### src/rtl/ft4052c_timegen.sv
// ft4052c_timegen
// Frame-readout timing generator for the FT4052C full-frame CCD camera head.
// A TRIGGER rising edge starts one exposure:
//   ADC programming -> shutter open -> integration -> shutter close ->
//   32-byte header slot sequence -> line-by-line readout (VSHIFT + HREAD per line).
//
// Ports
//   CLK, RST            clock (rising edge) and asynchronous active-high reset
//   INTEGRATION[31:0]   exposure time in microseconds, latched at trigger
//   TRIGGER             frame start on rising edge
//   CR, RG, SG          charge reset, reset gate, summing gate
//   A1..A4              four-phase image-area clocks
//   C1..C3              three-phase horizontal-register clocks
//   VA                  current line is inside the Y active window
//   HDR_ENABLE, HDR_R   header-phase flag, header byte read strobe
//   HDR_ADC_W           FIFO write strobe (header bytes and pixel bytes)
//   ADC_CLK, ADC_CDS1, ADC_CDS2, ADC_INIT   AD9826 clock, CDS strobes, SPI start
//   DRV_MAX, DRV_V11, DRV_TG, DRV_LVL       driver-board controls
//   PARAM_*[15:0]       constant copies of the frame geometry
//   SHUTTER_ON, SHUTTER_OFF                 shutter coil pulses
module ft4052c_timegen #(
    parameter int X_TOTAL  = 4112,
    parameter int Y_TOTAL  = 5376,
    parameter int X_ACTIVE = 4008,
    parameter int Y_ACTIVE = 5344,
    parameter int X_OFFSET = 56,
    parameter int Y_OFFSET = 16,
    parameter int PIX_DIV  = 8,
    parameter int VSTEP    = 48,
    parameter int ADC_LAT  = 3,
    parameter int INIT_CYC = 1024,
    parameter int SHUT_CYC = 480000,
    parameter int US_DIV   = 48
) (
    input  logic        CLK,
    input  logic        RST,
    input  logic [31:0] INTEGRATION,
    input  logic        TRIGGER,
    output logic        CR,
    output logic        RG,
    output logic        SG,
    output logic        A1,
    output logic        A2,
    output logic        A3,
    output logic        A4,
    output logic        C1,
    output logic        C2,
    output logic        C3,
    output logic        VA,
    output logic        HDR_ENABLE,
    output logic        HDR_R,
    output logic        HDR_ADC_W,
    output logic        ADC_CLK,
    output logic        ADC_CDS1,
    output logic        ADC_CDS2,
    output logic        ADC_INIT,
    output logic        DRV_MAX,
    output logic        DRV_V11,
    output logic        DRV_TG,
    output logic        DRV_LVL,
    output logic [15:0] PARAM_X,
    output logic [15:0] PARAM_Y,
    output logic [15:0] PARAM_ACTIVE_X,
    output logic [15:0] PARAM_ACTIVE_Y,
    output logic [15:0] PARAM_OFFSET_X,
    output logic [15:0] PARAM_OFFSET_Y,
    output logic        SHUTTER_ON,
    output logic        SHUTTER_OFF
);

    typedef enum logic [2:0] {
        S_IDLE, S_INIT, S_OPEN, S_INTEG, S_CLOSE, S_HEADER, S_VSHIFT, S_HREAD
    } state_t;

    typedef struct packed {
        logic cr, rg, sg, a1, a2, a3, a4, c1, c2, c3, va;
        logic hdr_enable, hdr_r, hdr_adc_w;
        logic adc_clk, adc_cds1, adc_cds2, adc_init;
        logic drv_max, drv_v11, drv_tg, drv_lvl;
        logic shutter_on, shutter_off;
    } outs_t;

    localparam outs_t      OUTS_IDLE = '{cr: 1'b1, drv_max: 1'b1, default: 1'b0};
    localparam logic [2:0] PH_LAST   = 3'(PIX_DIV - 1);
    localparam logic [15:0] WIN_X_LO = 16'(X_OFFSET + ADC_LAT);
    localparam logic [15:0] WIN_X_HI = 16'(X_OFFSET + ADC_LAT + X_ACTIVE);
    localparam logic [15:0] WIN_Y_LO = 16'(Y_OFFSET);
    localparam logic [15:0] WIN_Y_HI = 16'(Y_OFFSET + Y_ACTIVE);

    state_t      state_q, state_d;
    logic [31:0] cnt_q, cnt_d;      // cycle count within a state / µs prescaler
    logic [31:0] us_q, us_d;        // elapsed integration microseconds
    logic [31:0] integ_q, integ_d;  // INTEGRATION latched at trigger
    logic [1:0]  step_q, step_d;    // vertical phase step
    logic [2:0]  ph_q, ph_d;        // pixel phase
    logic [15:0] pix_q, pix_d;
    logic [15:0] line_q, line_d;
    logic        trig_q, trig_d;
    outs_t       outs_q, outs_d;
    logic        trig_rise;

    assign trig_d    = TRIGGER;
    assign trig_rise = TRIGGER && !trig_q;

    // State and counter registers
    always_ff @(posedge CLK or posedge RST) begin
        if (RST) begin
            state_q <= S_IDLE;
            cnt_q   <= '0;
            us_q    <= '0;
            integ_q <= '0;
            step_q  <= '0;
            ph_q    <= '0;
            pix_q   <= '0;
            line_q  <= '0;
            trig_q  <= 1'b0;
        end else begin
            state_q <= state_d;
            cnt_q   <= cnt_d;
            us_q    <= us_d;
            integ_q <= integ_d;
            step_q  <= step_d;
            ph_q    <= ph_d;
            pix_q   <= pix_d;
            line_q  <= line_d;
            trig_q  <= trig_d;
        end
    end

    // Next-state and counter logic
    always_comb begin
        state_d = state_q;
        cnt_d   = cnt_q + 32'd1;
        us_d    = us_q;
        integ_d = integ_q;
        step_d  = step_q;
        ph_d    = ph_q;
        pix_d   = pix_q;
        line_d  = line_q;
        case (state_q)
            S_IDLE: begin
                cnt_d  = '0;
                us_d   = '0;
                step_d = '0;
                ph_d   = '0;
                pix_d  = '0;
                line_d = '0;
                if (trig_rise) begin
                    state_d = S_INIT;
                    integ_d = INTEGRATION;
                end
            end
            S_INIT: if (cnt_q == 32'(INIT_CYC - 1)) begin
                cnt_d   = '0;
                state_d = S_OPEN;
            end
            S_OPEN: if (cnt_q == 32'(SHUT_CYC - 1)) begin
                cnt_d   = '0;
                us_d    = '0;
                state_d = (integ_q == 32'd0) ? S_CLOSE : S_INTEG;
            end
            S_INTEG: if (cnt_q == 32'(US_DIV - 1)) begin
                cnt_d = '0;
                if (us_q == integ_q - 32'd1) state_d = S_CLOSE;
                else                         us_d    = us_q + 32'd1;
            end
            S_CLOSE: if (cnt_q == 32'(SHUT_CYC - 1)) begin
                cnt_d   = '0;
                state_d = S_HEADER;
            end
            S_HEADER: if (cnt_q == 32'd63) begin
                cnt_d   = '0;
                step_d  = '0;
                line_d  = '0;
                state_d = S_VSHIFT;
            end
            S_VSHIFT: if (cnt_q == 32'(VSTEP - 1)) begin
                cnt_d = '0;
                if (step_q == 2'd3) begin
                    ph_d    = '0;
                    pix_d   = '0;
                    state_d = S_HREAD;
                end else begin
                    step_d = step_q + 2'd1;
                end
            end
            S_HREAD: begin
                cnt_d = '0;
                ph_d  = ph_q + 3'd1;
                if (ph_q == PH_LAST) begin
                    ph_d = '0;
                    if (pix_q == 16'(X_TOTAL - 1)) begin
                        pix_d = '0;
                        if (line_q == 16'(Y_TOTAL - 1)) begin
                            state_d = S_IDLE;
                        end else begin
                            line_d  = line_q + 16'd1;
                            step_d  = '0;
                            state_d = S_VSHIFT;
                        end
                    end else begin
                        pix_d = pix_q + 16'd1;
                    end
                end
            end
            default: state_d = S_IDLE;
        endcase
    end

    // Outputs are decoded from the next-state values so the registered
    // outputs line up with the state they describe.
    always_comb begin
        outs_d = '0;
        if (state_d == S_IDLE) begin
            outs_d = OUTS_IDLE;
        end else begin
            outs_d.drv_lvl = 1'b1;
            outs_d.a1      = 1'b1;
            outs_d.a2      = 1'b1;
            outs_d.va      = (state_d == S_VSHIFT || state_d == S_HREAD) &&
                             (line_d >= WIN_Y_LO) && (line_d < WIN_Y_HI);
        end
        case (state_d)
            S_INIT:  begin outs_d.cr = 1'b1; outs_d.adc_init    = 1'b1; end
            S_OPEN:  begin outs_d.cr = 1'b1; outs_d.shutter_on  = 1'b1; end
            S_INTEG: begin outs_d.cr = 1'b1; outs_d.drv_max     = 1'b1; end
            S_CLOSE: begin outs_d.cr = 1'b1; outs_d.shutter_off = 1'b1; end
            S_HEADER: begin
                // Even cycle reads header byte k, the odd one writes it.
                outs_d.hdr_enable = 1'b1;
                outs_d.hdr_r      = !cnt_d[0];
                outs_d.hdr_adc_w  = cnt_d[0];
            end
            S_VSHIFT: begin
                outs_d.drv_tg = 1'b1;
                case (step_d)
                    2'd0:    {outs_d.a1, outs_d.a2, outs_d.a3, outs_d.a4} = 4'b0110;
                    2'd1:    {outs_d.a1, outs_d.a2, outs_d.a3, outs_d.a4} = 4'b0011;
                    2'd2:    {outs_d.a1, outs_d.a2, outs_d.a3, outs_d.a4} = 4'b1001;
                    default: {outs_d.a1, outs_d.a2, outs_d.a3, outs_d.a4} = 4'b1100;
                endcase
            end
            S_HREAD: begin
                outs_d.drv_v11  = 1'b1;
                outs_d.rg       = (ph_d == 3'd0);
                outs_d.c1       = (ph_d <= 3'd2);
                outs_d.c2       = (ph_d >= 3'd3) && (ph_d <= 3'd5);
                outs_d.c3       = (ph_d >= 3'd6);
                outs_d.sg       = (ph_d <= 3'd3);
                outs_d.adc_clk  = (ph_d <= 3'd3);
                outs_d.adc_cds1 = (ph_d == 3'd2);
                outs_d.adc_cds2 = (ph_d == 3'd6);
                // ADC output lags the sampled pixel by ADC_LAT pixels,
                // so the write window is shifted by that latency.
                outs_d.hdr_adc_w = outs_d.va && (ph_d == 3'd1 || ph_d == 3'd5) &&
                                   (pix_d >= WIN_X_LO) && (pix_d < WIN_X_HI);
            end
            default: ;
        endcase
    end

    // Output register
    always_ff @(posedge CLK or posedge RST) begin
        if (RST) outs_q <= OUTS_IDLE;
        else     outs_q <= outs_d;
    end

    assign CR          = outs_q.cr;
    assign RG          = outs_q.rg;
    assign SG          = outs_q.sg;
    assign A1          = outs_q.a1;
    assign A2          = outs_q.a2;
    assign A3          = outs_q.a3;
    assign A4          = outs_q.a4;
    assign C1          = outs_q.c1;
    assign C2          = outs_q.c2;
    assign C3          = outs_q.c3;
    assign VA          = outs_q.va;
    assign HDR_ENABLE  = outs_q.hdr_enable;
    assign HDR_R       = outs_q.hdr_r;
    assign HDR_ADC_W   = outs_q.hdr_adc_w;
    assign ADC_CLK     = outs_q.adc_clk;
    assign ADC_CDS1    = outs_q.adc_cds1;
    assign ADC_CDS2    = outs_q.adc_cds2;
    assign ADC_INIT    = outs_q.adc_init;
    assign DRV_MAX     = outs_q.drv_max;
    assign DRV_V11     = outs_q.drv_v11;
    assign DRV_TG      = outs_q.drv_tg;
    assign DRV_LVL     = outs_q.drv_lvl;
    assign SHUTTER_ON  = outs_q.shutter_on;
    assign SHUTTER_OFF = outs_q.shutter_off;

    assign PARAM_X        = 16'(X_TOTAL);
    assign PARAM_Y        = 16'(Y_TOTAL);
    assign PARAM_ACTIVE_X = 16'(X_ACTIVE);
    assign PARAM_ACTIVE_Y = 16'(Y_ACTIVE);
    assign PARAM_OFFSET_X = 16'(X_OFFSET);
    assign PARAM_OFFSET_Y = 16'(Y_OFFSET);

endmodule

### config.mk
export PLATFORM = asap7
export DESIGN_NAME = ft4052c_timegen
export DESIGN_NICKNAME = d
export VERILOG_FILES = /design/src/rtl/ft4052c_timegen.sv
export SDC_FILE = /design/constraint.sdc
export NUM_CORES = 1
export LEC_CHECK = 0
export BUFFER_PORTS_ARGS = -buffer_cell BUFx2_ASAP7_75t_R
export CAP_MARGIN = 0
export CORE_MARGIN = 2.5
export CORE_UTILIZATION = 50
export CORNER = WC
export CTS_CLUSTER_DIAMETER = 50
export DETAILED_ROUTE_END_ITERATION = 8
export PLACE_DENSITY = 0.83
export SETUP_SLACK_MARGIN = 30.0
export SYNTH_ARGS = -nofsm -noshare
export SYNTH_HDL_FRONTEND = slang
export SYNTH_SLANG_ARGS = --single-unit
### constraint.sdc
# times in ps, capacitances in fF
create_clock -name CLK -period 1165 [get_ports CLK]
set_input_delay 174.75 -clock CLK [delete_from_list [all_inputs] [get_ports CLK]]
set_output_delay 174.75 -clock CLK [all_outputs]
set_load 1 [all_outputs]
### asap7_excerpts/config.mk
# From asap7/config.mk (excerpt)
# A value set with ?= is a default, which the design's own settings replace.
export DONT_USE_CELLS          = *x1p*_ASAP7* *xp*_ASAP7*
export DONT_USE_CELLS          += SDF* ICG*
export MIN_ROUTING_LAYER       ?= M2
export MIN_CLK_ROUTING_LAYER   ?= M4
export MAX_ROUTING_LAYER       ?= M7
### asap7_excerpts/tech.lef
# From asap7/lef/asap7_tech_1x_201209.lef (excerpt)
LAYER M2
  TYPE ROUTING ;
  DIRECTION HORIZONTAL ;
  WIDTH 0.018 ;
  PITCH 0.045 0.036 ;
END M2
LAYER M3
  TYPE ROUTING ;
  DIRECTION VERTICAL ;
  PITCH 0.036 ;
  WIDTH 0.018 ;
END M3
LAYER M4
  TYPE ROUTING ;
  DIRECTION HORIZONTAL ;
  PITCH 0.048 ;
  WIDTH 0.024 ;
END M4
LAYER M5
  TYPE ROUTING ;
  DIRECTION VERTICAL ;
  PITCH 0.048 ;
  WIDTH 0.024 ;
END M5
LAYER M6
  TYPE ROUTING ;
  DIRECTION HORIZONTAL ;
  PITCH 0.064 ;
  WIDTH 0.032 ;
END M6
LAYER M7
  TYPE ROUTING ;
  DIRECTION VERTICAL ;
  PITCH 0.064 ;
  WIDTH 0.032 ;
  TYPE ROUTING ;
  DIRECTION VERTICAL ;
END M7
# From asap7/lef/asap7sc7p5t_28_R_1x_220121a.lef (excerpt)
SITE asap7sc7p5t
  CLASS CORE ;
  SIZE 0.054 BY 0.270 ;
END asap7sc7p5t
### asap7_excerpts/setRC.tcl
# From asap7/setRC.tcl (excerpt)
# Resistance in kohm and capacitance in fF, per um of wire. Final timing uses extracted values instead.
set_layer_rc -layer M2 -resistance 4.62311E-02 -capacitance 1.84542E-01
set_layer_rc -layer M3 -resistance 3.63251E-02 -capacitance 1.53955E-01
set_layer_rc -layer M4 -resistance 2.03083E-02 -capacitance 1.89434E-01
set_layer_rc -layer M5 -resistance 1.93005E-02 -capacitance 1.71593E-01
set_layer_rc -layer M6 -resistance 1.18619E-02 -capacitance 1.76146E-01
set_layer_rc -layer M7 -resistance 1.25311E-02 -capacitance 1.47030E-01
set_wire_rc -signal -resistance 3.23151E-02 -capacitance 1.73323E-01
set_wire_rc -clock -resistance 5.13971E-02 -capacitance 1.44549E-01
### asap7_excerpts/cells.lib
/* Excerpt of the cell library that the flow read, with its values unchanged. Cells: for some kinds
   of gate, the type with the most total area after synthesis (run 1). It also covers part of the
   worst setup path after synthesis (run 1). Delay tables are given for some arcs of that path, cut
   to the rows and columns near its slews and loads. Where several tables fit an arc's edges, the
   slowest sets its delay; tables that set no delay on this path are left out. Units and nominal
   conditions, the same in each file, are given once. Other cells, attributes and tables are
   omitted. */
/* asap7/lib/NLDM/asap7sc7p5t_INVBUF_RVT_SS_nldm_220122.lib.gz */
library (asap7sc7p5t_INVBUF_RVT_SS_nldm_211120) {
  delay_model : table_lookup;
  capacitive_load_unit (1,ff);
  leakage_power_unit : "1pW";
  time_unit : "1ps";
  voltage_unit : "1V";
  nom_temperature : 100;
  nom_voltage : 0.63;
  operating_conditions (PVT_0P63V_100C) {
    process : 1;
    temperature : 100;
    voltage : 0.63;
  }
  lu_table_template (delay_template_7x7_x1) {
    variable_1 : input_net_transition;
    variable_2 : total_output_net_capacitance;
  }
  cell (BUFx2_ASAP7_75t_R) {
    area : 0.0729;
    leakage_power () {
      value : 1885.9;
    }
    pin (Y) {
      direction : output;
      function : "A";
      timing () {
        related_pin : "A";
        timing_sense : positive_unate;
        timing_type : combinational;
        cell_rise (delay_template_7x7_x1) {
          index_1 ("10, 20, 40");
          index_2 ("1.44, 2.88, 5.76, 11.52");
          values ( \
            "26.3042, 31.6256, 41.1868, 59.9505", \
            "29.897, 35.1704, 44.8399, 63.53", \
            "36.702, 41.9959, 51.6744, 70.2806" \
          );
        }
      }
    }
    pin (A) {
      direction : input;
      capacitance : 0.5065;
    }
  }
}
/* asap7/lib/NLDM/asap7sc7p5t_OA_RVT_SS_nldm_211120.lib.gz */
library (asap7sc7p5t_OA_RVT_SS_nldm_211120) {
  lu_table_template (delay_template_7x7_x1) {
    variable_1 : input_net_transition;
    variable_2 : total_output_net_capacitance;
  }
  cell (OA211x2_ASAP7_75t_R) {
    area : 0.11664;
    pin (Y) {
      direction : output;
      function : "(A1 * B * C) + (A2 * B * C)";
      timing () {
        related_pin : "B";
        timing_sense : positive_unate;
        timing_type : combinational;
        when : "(A1 * A2 * C)";
        cell_fall (delay_template_7x7_x1) {
          index_1 ("20, 40");
          index_2 ("1.44, 2.88");
          values ( \
            "57.5715, 63.7942", \
            "64.5959, 70.8144" \
          );
        }
      }
    }
    pin (A1) {
      direction : input;
      capacitance : 0.452518;
    }
    pin (A2) {
      direction : input;
      capacitance : 0.481403;
    }
    pin (B) {
      direction : input;
      capacitance : 0.364942;
    }
    pin (C) {
      direction : input;
      capacitance : 0.375156;
    }
  }
}
/* asap7/lib/NLDM/asap7sc7p5t_SEQ_RVT_SS_nldm_220123.lib */
library (asap7sc7p5t_SEQ_RVT_SS_nldm_220123) {
  cell (DFFASRHQNx1_ASAP7_75t_R) {
    area : 0.37908;
    leakage_power () {
      value : 4004.39;
    }
    pin (QN) {
      direction : output;
      function : "IQN";
    }
    pin (CLK) {
      direction : input;
      capacitance : 0.433982;
    }
    pin (D) {
      direction : input;
      capacitance : 0.527811;
    }
    pin (RESETN) {
      direction : input;
      capacitance : 0.704025;
    }
    pin (SETN) {
      direction : input;
      capacitance : 1.02641;
    }
    ff (IQN,IQNN) {
      clear : "!SETN";
      clocked_on : "CLK";
      next_state : "!D";
      preset : "!RESETN";
    }
  }
}
/* asap7/lib/NLDM/asap7sc7p5t_SIMPLE_RVT_SS_nldm_211120.lib.gz */
library (asap7sc7p5t_SIMPLE_RVT_SS_nldm_211120) {
  lu_table_template (delay_template_7x7_x1) {
    variable_1 : input_net_transition;
    variable_2 : total_output_net_capacitance;
  }
  cell (AND3x1_ASAP7_75t_R) {
    area : 0.08748;
    leakage_power () {
      value : 1507.8;
    }
    pin (Y) {
      direction : output;
      function : "(A * B * C)";
    }
    pin (A) {
      direction : input;
      capacitance : 0.548668;
    }
    pin (B) {
      direction : input;
      capacitance : 0.511133;
    }
    pin (C) {
      direction : input;
      capacitance : 0.510343;
    }
  }
  cell (AND5x1_ASAP7_75t_R) {
    area : 0.11664;
    pin (Y) {
      direction : output;
      function : "(A * B * C * D * E)";
      timing () {
        related_pin : "C";
        timing_sense : positive_unate;
        timing_type : combinational;
        cell_rise (delay_template_7x7_x1) {
          index_1 ("10, 20, 40, 80");
          index_2 ("5.76, 11.52, 23.04");
          values ( \
            "90.6882, 128.454, 202.376", \
            "92.8636, 130.635, 204.557", \
            "96.7842, 134.551, 208.469", \
            "104.149, 141.918, 215.864" \
          );
        }
      }
    }
    pin (A) {
      direction : input;
      capacitance : 0.481024;
    }
    pin (B) {
      direction : input;
      capacitance : 0.433086;
    }
    pin (C) {
      direction : input;
      capacitance : 0.431762;
    }
    pin (D) {
      direction : input;
      capacitance : 0.431474;
    }
    pin (E) {
      direction : input;
      capacitance : 0.469494;
    }
  }
  cell (NAND2x1_ASAP7_75t_R) {
    area : 0.08748;
    leakage_power () {
      value : 1019.9;
    }
    pin (Y) {
      direction : output;
      function : "(!A) + (!B)";
    }
    pin (A) {
      direction : input;
      capacitance : 0.924899;
    }
    pin (B) {
      direction : input;
      capacitance : 0.924444;
    }
  }
  cell (OR3x1_ASAP7_75t_R) {
    area : 0.08748;
    pin (Y) {
      direction : output;
      function : "(A) + (B) + (C)";
      timing () {
        related_pin : "B";
        timing_sense : positive_unate;
        timing_type : combinational;
        cell_fall (delay_template_7x7_x1) {
          index_1 ("20, 40");
          index_2 ("2.88, 5.76, 11.52");
          values ( \
            "60.1678, 75.676, 104.29", \
            "64.4964, 80.0209, 108.62" \
          );
        }
      }
    }
    pin (A) {
      direction : input;
      capacitance : 0.549179;
    }
    pin (B) {
      direction : input;
      capacitance : 0.510903;
    }
    pin (C) {
      direction : input;
      capacitance : 0.511424;
    }
  }
}
# Yosys cells after proc, flatten, opt, wreduce, memory -nomap -nowiden
# Cells that the tools add are included.
# W data, S select, Z words.
dict set report classes {
  add_sub_neg 7
  order_cmp 9
  eq_ne 32
  mux 63
  reduce_logical 23
}
# op n
set ops {}
lappend ops {{$mux W32} 7}
lappend ops {{$pmux W32 S5} 1}
lappend ops {{$mux W16} 8}
lappend ops {{$pmux W16 S3} 2}
lappend ops {{$pmux W32 S3} 1}
lappend ops {{$add A32 B1 Y32 const B} 2}
lappend ops {{$eq A32 B6 Y1 const B} 2}
lappend ops {{$mux W3} 20}
lappend ops {{$eq A3 B3 Y1 const B} 11}
lappend ops {{$add A16 B1 Y16 const B} 2}
lappend ops {{$eq A16 B13 Y1 const B} 2}
lappend ops {{$eq A32 B10 Y1 const B} 1}
lappend ops {{$eq A32 B19 Y1 const B} 1}
lappend ops {{$eq A32 B32 Y1} 1}
lappend ops {{$logic_not A32 Y1} 1}
lappend ops {{$sub A32 B1 Y32 const B} 1}
lappend ops {{$pmux W3 S8} 1}
lappend ops {{$mux W2} 9}
lappend ops {{$ge A16 B5 Y1 const B} 1}
lappend ops {{$ge A16 B6 Y1 const B} 1}
lappend ops {{$lt A16 B12 Y1 const B} 1}
lappend ops {{$lt A16 B13 Y1 const B} 1}
lappend ops {{$eq A3 B2 Y1 const B} 5}
lappend ops {{$pmux W4 S3} 1}
lappend ops {{other kinds (25)} 51}
dict set report totals {
  reg_bits 161
  in_bits 35
}

# Depth between registers and ports, before layout
# Gate-level depths: netlist (run 1).
dict set report depth {
  ltp_word 14
  depth_mapped 12
}

# Worst setup path before layout (run 1)
# OpenSTA, ideal clock, no wires.
dict set report synth_path {
  path_kind {register to register}
  from {reg integ_q[2]}
  to {reg us_q[9]}
  setup_time_ps 12.1
  arrival_time_ps 705.4
  setup_slack_ps 447.6
  path_stages_with_launch 13
  cell_sequence {DFFASRHQNx1 > BUFx2 > AND5x1 > AND3x1 > BUFx2 > AND5x1 > XNOR2x2 > OR4x1 > OR3x1 > OA21x2 > BUFx2 > OA211x2 > AO21x1}
}
dict set report synth_via {
  elab_chain_len 4
}
# item line
set synth_lines {}
lappend synth_lines {{start, declared} 93} ;# logic [31:0] integ_q, integ_d;
lappend synth_lines {{start signal, assigned} 121} ;# integ_q <= integ_d;
lappend synth_lines {{$sub A32 B1 Y32} 164} ;# if (us_q == integ_q - 32'd1) state_d = S_CLOSE;
lappend synth_lines {{$eq A32 B32 Y1} 164}
lappend synth_lines {{$ne A2 B2 Y1 (no line)} -}
lappend synth_lines {{$reduce_and A4 Y1 (no line)} -}
lappend synth_lines {{end signal, assigned} 120} ;# us_q <= us_d;
lappend synth_lines {{end, declared} 92} ;# logic [31:0] us_q, us_d;
# No other way between the ends.
# A chain may end at the register's enable or synchronous reset.

# Worst setup path in the final report (run 1)
dict set report layout_path {
  from {reg integ_q[0]}
  to {reg us_q[10]}
}
# Same word-level chain as after synthesis.

# The excerpt's cells in the synthesized netlist (run 1)
# lib_cell n area_um2
set synth_cell_usage {}
lappend synth_cell_usage {DFFASRHQNx1 160 60.653}
lappend synth_cell_usage {BUFx2 158 11.518}
lappend synth_cell_usage {NAND2x1 96 8.398}
lappend synth_cell_usage {AND3x1 81 7.086}
lappend synth_cell_usage {OR3x1 75 6.561}
lappend synth_cell_usage {AND5x1 15 1.750}
lappend synth_cell_usage {OA211x2 11 1.283}
lappend synth_cell_usage {{other types (30)} 626 63.569}
lappend synth_cell_usage {{all cells} 1222 160.817}

# Slew, load and delay along the worst setup path after synthesis (run 1)
# OpenSTA, ideal clock, no wires.
dict set report synth_path_start {
  path_kind {register to register}
  launch_clk_at_ps 0.0
}
# lib_cell pins edges input_slew_ps fanout load_cap_fF cell_delay_ps
set synth_arcs {}
lappend synth_arcs {DFFASRHQNx1 {CLK to QN} {rise to rise} 0.0 1 0.51 71.2}
lappend synth_arcs {BUFx2 {A to Y} {rise to rise} 26.5 7 4.63 43.3}
lappend synth_arcs {AND5x1 {C to Y} {rise to rise} 38.6 5 2.47 75.0}
lappend synth_arcs {AND3x1 {B to Y} {rise to rise} 50.4 1 0.51 42.3}
lappend synth_arcs {BUFx2 {A to Y} {rise to rise} 18.8 8 5.81 44.6}
lappend synth_arcs {AND5x1 {C to Y} {rise to rise} 46.7 1 0.86 65.9}
lappend synth_arcs {XNOR2x2 {B to Y} {rise to fall} 28.6 1 0.51 54.6}
lappend synth_arcs {OR4x1 {C to Y} {fall to fall} 14.3 2 1.71 65.8}
lappend synth_arcs {OR3x1 {B to Y} {fall to fall} 32.7 6 3.36 65.5}
lappend synth_arcs {OA21x2 {A1 to Y} {fall to fall} 44.4 1 0.51 42.0}
lappend synth_arcs {BUFx2 {A to Y} {fall to fall} 13.7 8 5.60 42.8}
lappend synth_arcs {OA211x2 {B to Y} {fall to fall} 34.8 1 0.53 58.8}
lappend synth_arcs {AO21x1 {B to Y} {fall to fall} 19.8 1 0.52 33.6}
dict set report synth_path_end {
  arrival_time_ps 705.4
  required_time_ps 1152.9
  setup_slack_ps 447.6
}

==> results of run 1 <==
[synthesized netlist by cell type (5+ instances only)]
cell | number | area share, %
OR5x1 | 18 | 1.3
AO31x2 | 6 | 0.87
NOR3x1 | 5 | 0.50
OR3x1 | 75 | 4.1
DFFASRHQNx1 | 160 | 38
XOR2x2 | 24 | 2.4
BUFx2 | 158 | 7.2
AND3x1 | 81 | 4.4
OR4x1 | 43 | 2.7
INVx1 | 106 | 2.9
AND5x1 | 15 | 1.1
NAND3x1 | 11 | 1.1
OR2x2 | 29 | 1.6
AO21x1 | 55 | 3.0
OA211x2 | 11 | 0.80
NAND2x1 | 96 | 5.2
OAI21x1 | 37 | 2.7
AOI22x1 | 5 | 0.45
XNOR2x2 | 40 | 4.0
OA21x2 | 69 | 4.4
AO22x1 | 6 | 0.49
AND4x1 | 47 | 3.0
AND2x2 | 43 | 2.3
NOR2x1 | 38 | 2.1
AOI21x1 | 18 | 1.3
[layout by cell type (no fill, tap or decap), types with 2 or more instances in the layout]
cell type and n:
AND2x2 43, AND3x1 81, AND4x1 47, AND5x1 15, AO211x2 2, AO21x1 55
AO221x1 4, AO22x1 6, AO31x2 6, AO32x1 4, AOI211x1 2, AOI21x1 18
AOI221x1 3, AOI22x1 5, BUFx10 18, BUFx2 61, CKINVDCx5p33 4, DFFASRHQNx1 160
INVx1 105, INVx5 4, INVx6 4, NAND2x1 96, NAND3x1 11, NOR2x1 38
NOR3x1 5, OA211x2 11, OA21x2 69, OA22x2 2, OA31x2 3, OAI21x1 37
OR2x2 29, OR3x1 75, OR4x1 43, OR5x1 18, TIEHIx1 181, TIELOx1 75
XNOR2x2 40, XOR2x2 24
[routing by layer]
metal,up-vias,share of wire (%),track usage (%)
M1,4248,-,-
M2,6363,34,17.54
M7,-,0,0
M3,964,49,15.65
M6,0,0.086,0.03466
M5,4,3.7,2.275
M4,141,13,2.449
[where the power goes]
group / leakage, nW / switching [mW] / internal [mW]
clock network: 102 / 0.0558 / 0.0592
logic: 1540 / 0.00819 / 0.00127
registers: 335 / 0.000100 / 0.0782
total: 1970 / 0.0640 / 0.139
[cell type report]
type,count,area share (%)
Tie cell,256,6.399
Tap cell,130,2.166
Sequential cell,160,34.66
Timing Repair Buffer,63,2.658
Clock buffer,19,2.158
Inverter,106,2.691
Multi-Input combinational cell,794,47.86
Clock inverter,13,1.408
[registers in the layout, indices dropped and copies added (netlist names), 2 cells and up]
register	flops
cnt_q	32
integ_q	32
us_q	32
line_q	16
pix_q	16
ph_q	3
state_q	3
step_q	2
[per-stage QoR]
stage               utilization (%)  setup slack (ps)  cell area (µm²)
detailed placement            53.80             270.6            168.7
CTS                           55.78             265.6            175.0
floorplan                         -             447.6            171.9
finish                        55.78             247.0            175.0
global route                  55.78             234.4            175.0
global placement              53.80             278.3            168.7
[cells by family after synthesis]
group	after synthesis	synth area share, %
AND/OR/NAND/NOR	501	29.39
buffers and inverters	266	10.15
AO/OA/AOI/OAI	229	16.30
flip-flops	160	37.72
XOR/XNOR	64	6.383
other	2	0.05440
[critical path, cell delays in order (launching register included)]
cell and delay (ps):
DFFASRHQNx1 125, AND5x1 140, AND3x1 108, AND5x1 78, XNOR2x2 56, OR4x1 68
NOR3x1 38, AO21x1 111, BUFx2 81, OA21x2 42, OA21x2 30
[worst max path at each step]
| stage | endpoint | start | cells after the start | slack, ps |
|---|---|---|---|---|
| final | us_q[10]$_DFFE_PP0P_ | integ_q[0]$_DFFE_PP0P_ | 10 | 247 |
| after global routing | us_q[10]$_DFFE_PP0P_ | integ_q[0]$_DFFE_PP0P_ | 10 | 234 |
| after CTS | us_q[10]$_DFFE_PP0P_ | integ_q[0]$_DFFE_PP0P_ | 10 | 266 |
| after detailed placement | us_q[10]$_DFFE_PP0P_ | integ_q[0]$_DFFE_PP0P_ | 10 | 271 |
| after global placement | us_q[10]$_DFFE_PP0P_ | integ_q[0]$_DFFE_PP0P_ | 10 | 278 |
| after floorplan | us_q[9]$_DFFE_PP0P_ | integ_q[2]$_DFFE_PP0P_ | 12 | 448 |
==> results.tsv, run 1 <==
metric	value	unit
synth_cells	1222	
wl_m4	455	µm
post_drt_wl_per_cell	2.271	µm
slew_viol_final	0	
viasPerCell	7.605	
post-route-period-util	78.80	%
power	0.2047	mW
drcViolationCount	0	
cts_hold_buf	0	
gr-usage-all-layers	7.802	%
clock.fmax	1089	MHz
dr.pass1.iters	4	
ys_warn_count	1	
drive_gt1_share	23.10	%
avgSynthCellArea	0.1316	µm²
worstPathRequired	1261	ps
htreeDepth	4	
synth-seq-cells	160	
num_rows	65	
antenna_left	0	
async_reset_ff_share	100.0	%
netlist_area	160.8	µm²
ys_seq_area_share	37.72	%
crit_type	reg -> reg	
power_density	1170	nW/µm²
grt_max_degree	85	
r2r-start	integ_q[0]$_DFFE_PP0P_	
cts_root_buf	BUFx4	
hp-start	TRIGGER	
cts_resized	0	
cts_tree	done	
instances_no_fill	1541	
clock_latency	129	ps
drt-total-wl	3500	µm
place_congestion	0.5691	
dieArea	526.0	µm²
r2r_cells	10	
hpwl	2674	µm
port_buffers	58	
synth.distinct_cells	37	
numCtsBuffers	17	
core_region_area	313.7	µm²
m3WireLength	1724	µm
ys.flop_type	DFFASRHQNx1	
fillCellCount	1536	
initial_core_util	51.27	%
clkSinkCount	160	
seq_area	60.65	µm²
num_antenna_cells	0	
nets	1433	
ios	155	
grt_pass1_wl	5443	µm
fin_setup_tns	0	ps
path_clk_slew	26	ps
status	finished, final reports clean	
wl_m2	1185	µm
whs	52.29	ps
drt-initial-drc-count	346	
area_delta_synth_final	8.813	%
multi_input_area	83.75	µm²
die_w	22.93	µm
setup_viol	0	
grt-ovfl-total	0	
holdPathEnd	trig_q$_DFF_PP0_	
ir_drop	0.8006	mV
leakagePower	1974	nW
r2r_slack	247	ps
worstSetupEndpointType	register	
hold_viol	0	
cp_max_fo	16	
crit_path_start_kind	register	
drv_cap	0	
rsz0062_at_grt	false	
placed_cells	1509	
hp-class	in -> reg	
rr_endpoint	us_q[10]$_DFFE_PP0P_	
vias	11720	
grt_pass1_vias	10280	
clockBufferDepth	2	
cts_setup_buffers	0	
tightest_slew	254.2	ps
cp.arrival	1014	ps
holdPathStages	1	
period_needed	918.0	ps
skew	9.392	ps
relSlewSlack	20.55	%
die_h	22.93	µm
No activity file was read; power rests on OpenSTA's default activity.
==> run 2, diff against run 1 <==
Settings changed: ABC_AREA set to 1, PLACE_DENSITY 0.83 to 0.79.
Clock period 1165 ps to 910 ps, I/O delays scaled along.
==> results.tsv, run 2 <==
metric	value	unit
synth.distinct_cells	44	
setup_viol	0	
hold_viol	0	
final_util	54.65	%
preCtsSetupSlack	121.1	ps
worst-path-stages	17	
clock.fmax	1245	MHz
yosys-top-cells-area	DFFASRHQNx1, NOR2x1, NAND2x1	
place_congestion	0.5661	
worstPathRequired	999	ps
relSlewSlack	22.38	%
dieArea	584.5	µm²
post_drt_wl_per_cell	1.906	µm
ir_drop	0.9901	mV
die_h	24.18	µm
cts_tree	done	
gr-usage-all-layers	7.148	%
viasPerCell	6.540	
period_needed	803.1	ps
r2r_cells	17	
crit_path_start_kind	register	
status	finished, final reports clean	
async_reset_ff_share	100.0	%
ys.flop_type	DFFASRHQNx1	
cts_hold_buf	0	
hp-start	TRIGGER	
cp.arrival	892	ps
path_clk_slew	25	ps
post-route-period-util	88.25	%
numCtsBuffers	17	
holdPathEnd	trig_q$_DFF_PP0_	
ys_warn_count	1	
num_rows	70	
r2r-start	integ_q[1]$_DFFE_PP0P_	
leakagePower	2201	nW
area_delta_synth_final	7.365	%
r2r_slack	107	ps
htreeDepth	4	
slew_viol_final	0	
crit_family	simple AND/OR/NAND/NOR gates	
tightest_slew	248.4	ps
antenna_left	0	
clockBufferDepth	2	
die_w	24.18	µm
fin_setup_tns	0	ps
wl_m4	302	µm
synth_cells	1466	
ys_seq_area_share	32.98	%
drt-initial-drc-count	233	
grt_pass1_wl	5568	µm
grt_pass1_vias	11060	
avgSynthCellArea	0.1254	µm²
synth_most_common_cell	INVx1	
drv_cap	0	
nets	1694	
instances_no_fill	1812	
dr.pass1.iters	4	
core_region_area	361.3	µm²
drcViolationCount	0	
fin_ws	106.9	ps
max_stage_delay	146	ps
port_buffers	58	
skew	9.871	ps
final_common_cell	INVx1	
crit_slowest_cell	DFFASRHQNx1	
grt-ovfl-total	0	
worstSetupEndpointType	register	
drt-total-wl	3453	µm
grt_max_degree	83	
m3WireLength	1741	µm
clkSinkCount	160	
yosys.area.top_type	DFFASRHQNx1	
path_cells	NAND2x2 > NOR2x2 > NAND2x2 > NOR2x2 > AOI21x1 > INVx2 > NAND2x1 > NOR2x1 > NAND2x1 > NOR2x1 > NAND2x1 > NOR2x1 > AO21x1 > AOI21x1 > BUFx6f > NAND2x2 > OAI21x1	
clock_latency	130	ps
power_density	1296	nW/µm²
drive_gt1_share	20.22	%
final_cell_mix	INVx1, NOR2x1, TIEHIx1, DFFASRHQNx1, NAND2x1	
hp-class	in -> reg	
cp_num_buf_inv	2	
whs	12.11	ps
holdPathStages	1	
vias	11850	
cts_root_buf	BUFx4	
wl_m2	1285	µm
initial_core_util	50.90	%
rr_endpoint	us_q[17]$_DFFE_PP0P_	
synth-seq-cells	160	
hpwl	2782	µm
rsz0062_at_grt	false	
placed_cells	1780	
ios	155	
cp_max_fo	35	
netlist_area	183.9	µm²
top_regs	cnt_q (32), integ_q (32), us_q (32)	
cts_resized	0	
cts_setup_buffers	0	
synth.top_cell.area_share	32.98	%
num_antenna_cells	0	
crit_type	reg -> reg	
synth_common_cells	INVx1, NOR2x1, DFFASRHQNx1	
run 2: changes by cell type after synthesis, sizes merged, moves of 37 or more:
| cell | delta |
|---|---|
| AOI21 | +44 |
| INV | +103 |
| NAND2 | +92 |
| NOR2 | +165 |
| OA21 | -37 |
| OAI21 | +43 |
| OR3 | -57 |
| OR4 | -39 |
run 2: worst max path at each step:
stage | start | endpoint
CTS | integ_q[1]$_DFFE_PP0P_ | us_q[1]$_DFFE_PP0P_
detailed placement | integ_q[1]$_DFFE_PP0P_ | us_q[4]$_DFFE_PP0P_
floorplan | cnt_q[0]$_DFF_PP0_ | cnt_q[27]$_DFF_PP0_
global route | integ_q[1]$_DFFE_PP0P_ | us_q[17]$_DFFE_PP0P_
finish | integ_q[1]$_DFFE_PP0P_ | us_q[17]$_DFFE_PP0P_
global placement | integ_q[1]$_DFFE_PP0P_ | us_q[4]$_DFFE_PP0P_
run 2: cell type report:
cell class	instances	area, µm²
fillers	1841	163.9
well taps	140	4.082
multi-input cells	948	101.7
tie cells	256	11.20
flip-flops and latches	160	60.65
inverters	209	9.375
clock buffers	19	3.616
clock inverters	13	1.706
repair buffers	67	5.132
run 2: worst reg2reg max path: cells and delay by family (launching register included):
family,cells,stage delay [ps]
AOI/OAI and AO/OA,4,133
buffers and inverters,2,100
DFF,1,146
and+or+nand+nor,11,386
run 2: power breakdown:
group | leakage, nW | switching (mW) | total, mW | internal (mW)
registers | 341 | 0.0000111 | 0.102 | 0.101
clock network | 95.4 | 0.0690 | 0.140 | 0.0712
logic | 1770 | 0.0102 | 0.0137 | 0.00172
run 2: kinds of logic after synthesis:
kind of cell / Yosys count / share of synthesized area (%)
DFF: 160 / 32.98
xor gates and xnor gates: 67 / 5.891
other: 2 / 0.04757
AOI/OAI and AO/OA: 251 / 14.94
buffers and inverters: 356 / 11.68
and+or+nand+nor: 630 / 34.46
run 2: routing by layer:
metal / up-vias / part of all wire [%] / global-route usage (%)
M5: 0 / 3.6 / 1.909
M6: 0 / 0 / 0
M7: - / 0 / 0
M2: 6496 / 37 / 16.11
M1: 4637 / - / -
M4: 108 / 8.7 / 1.994
M3: 609 / 50 / 14.66
run 2: stage by stage:
stage / power [mW] / area (µm²)
2_1_floorplan: 0.1201 / 195.0
3_3_place_gp: 0.1171 / 192.1
3_5_place_dp: 0.1172 / 192.1
4_1_cts: 0.2567 / 197.4
5_1_grt: 0.2645 / 197.4
6_report: 0.2558 / 197.4
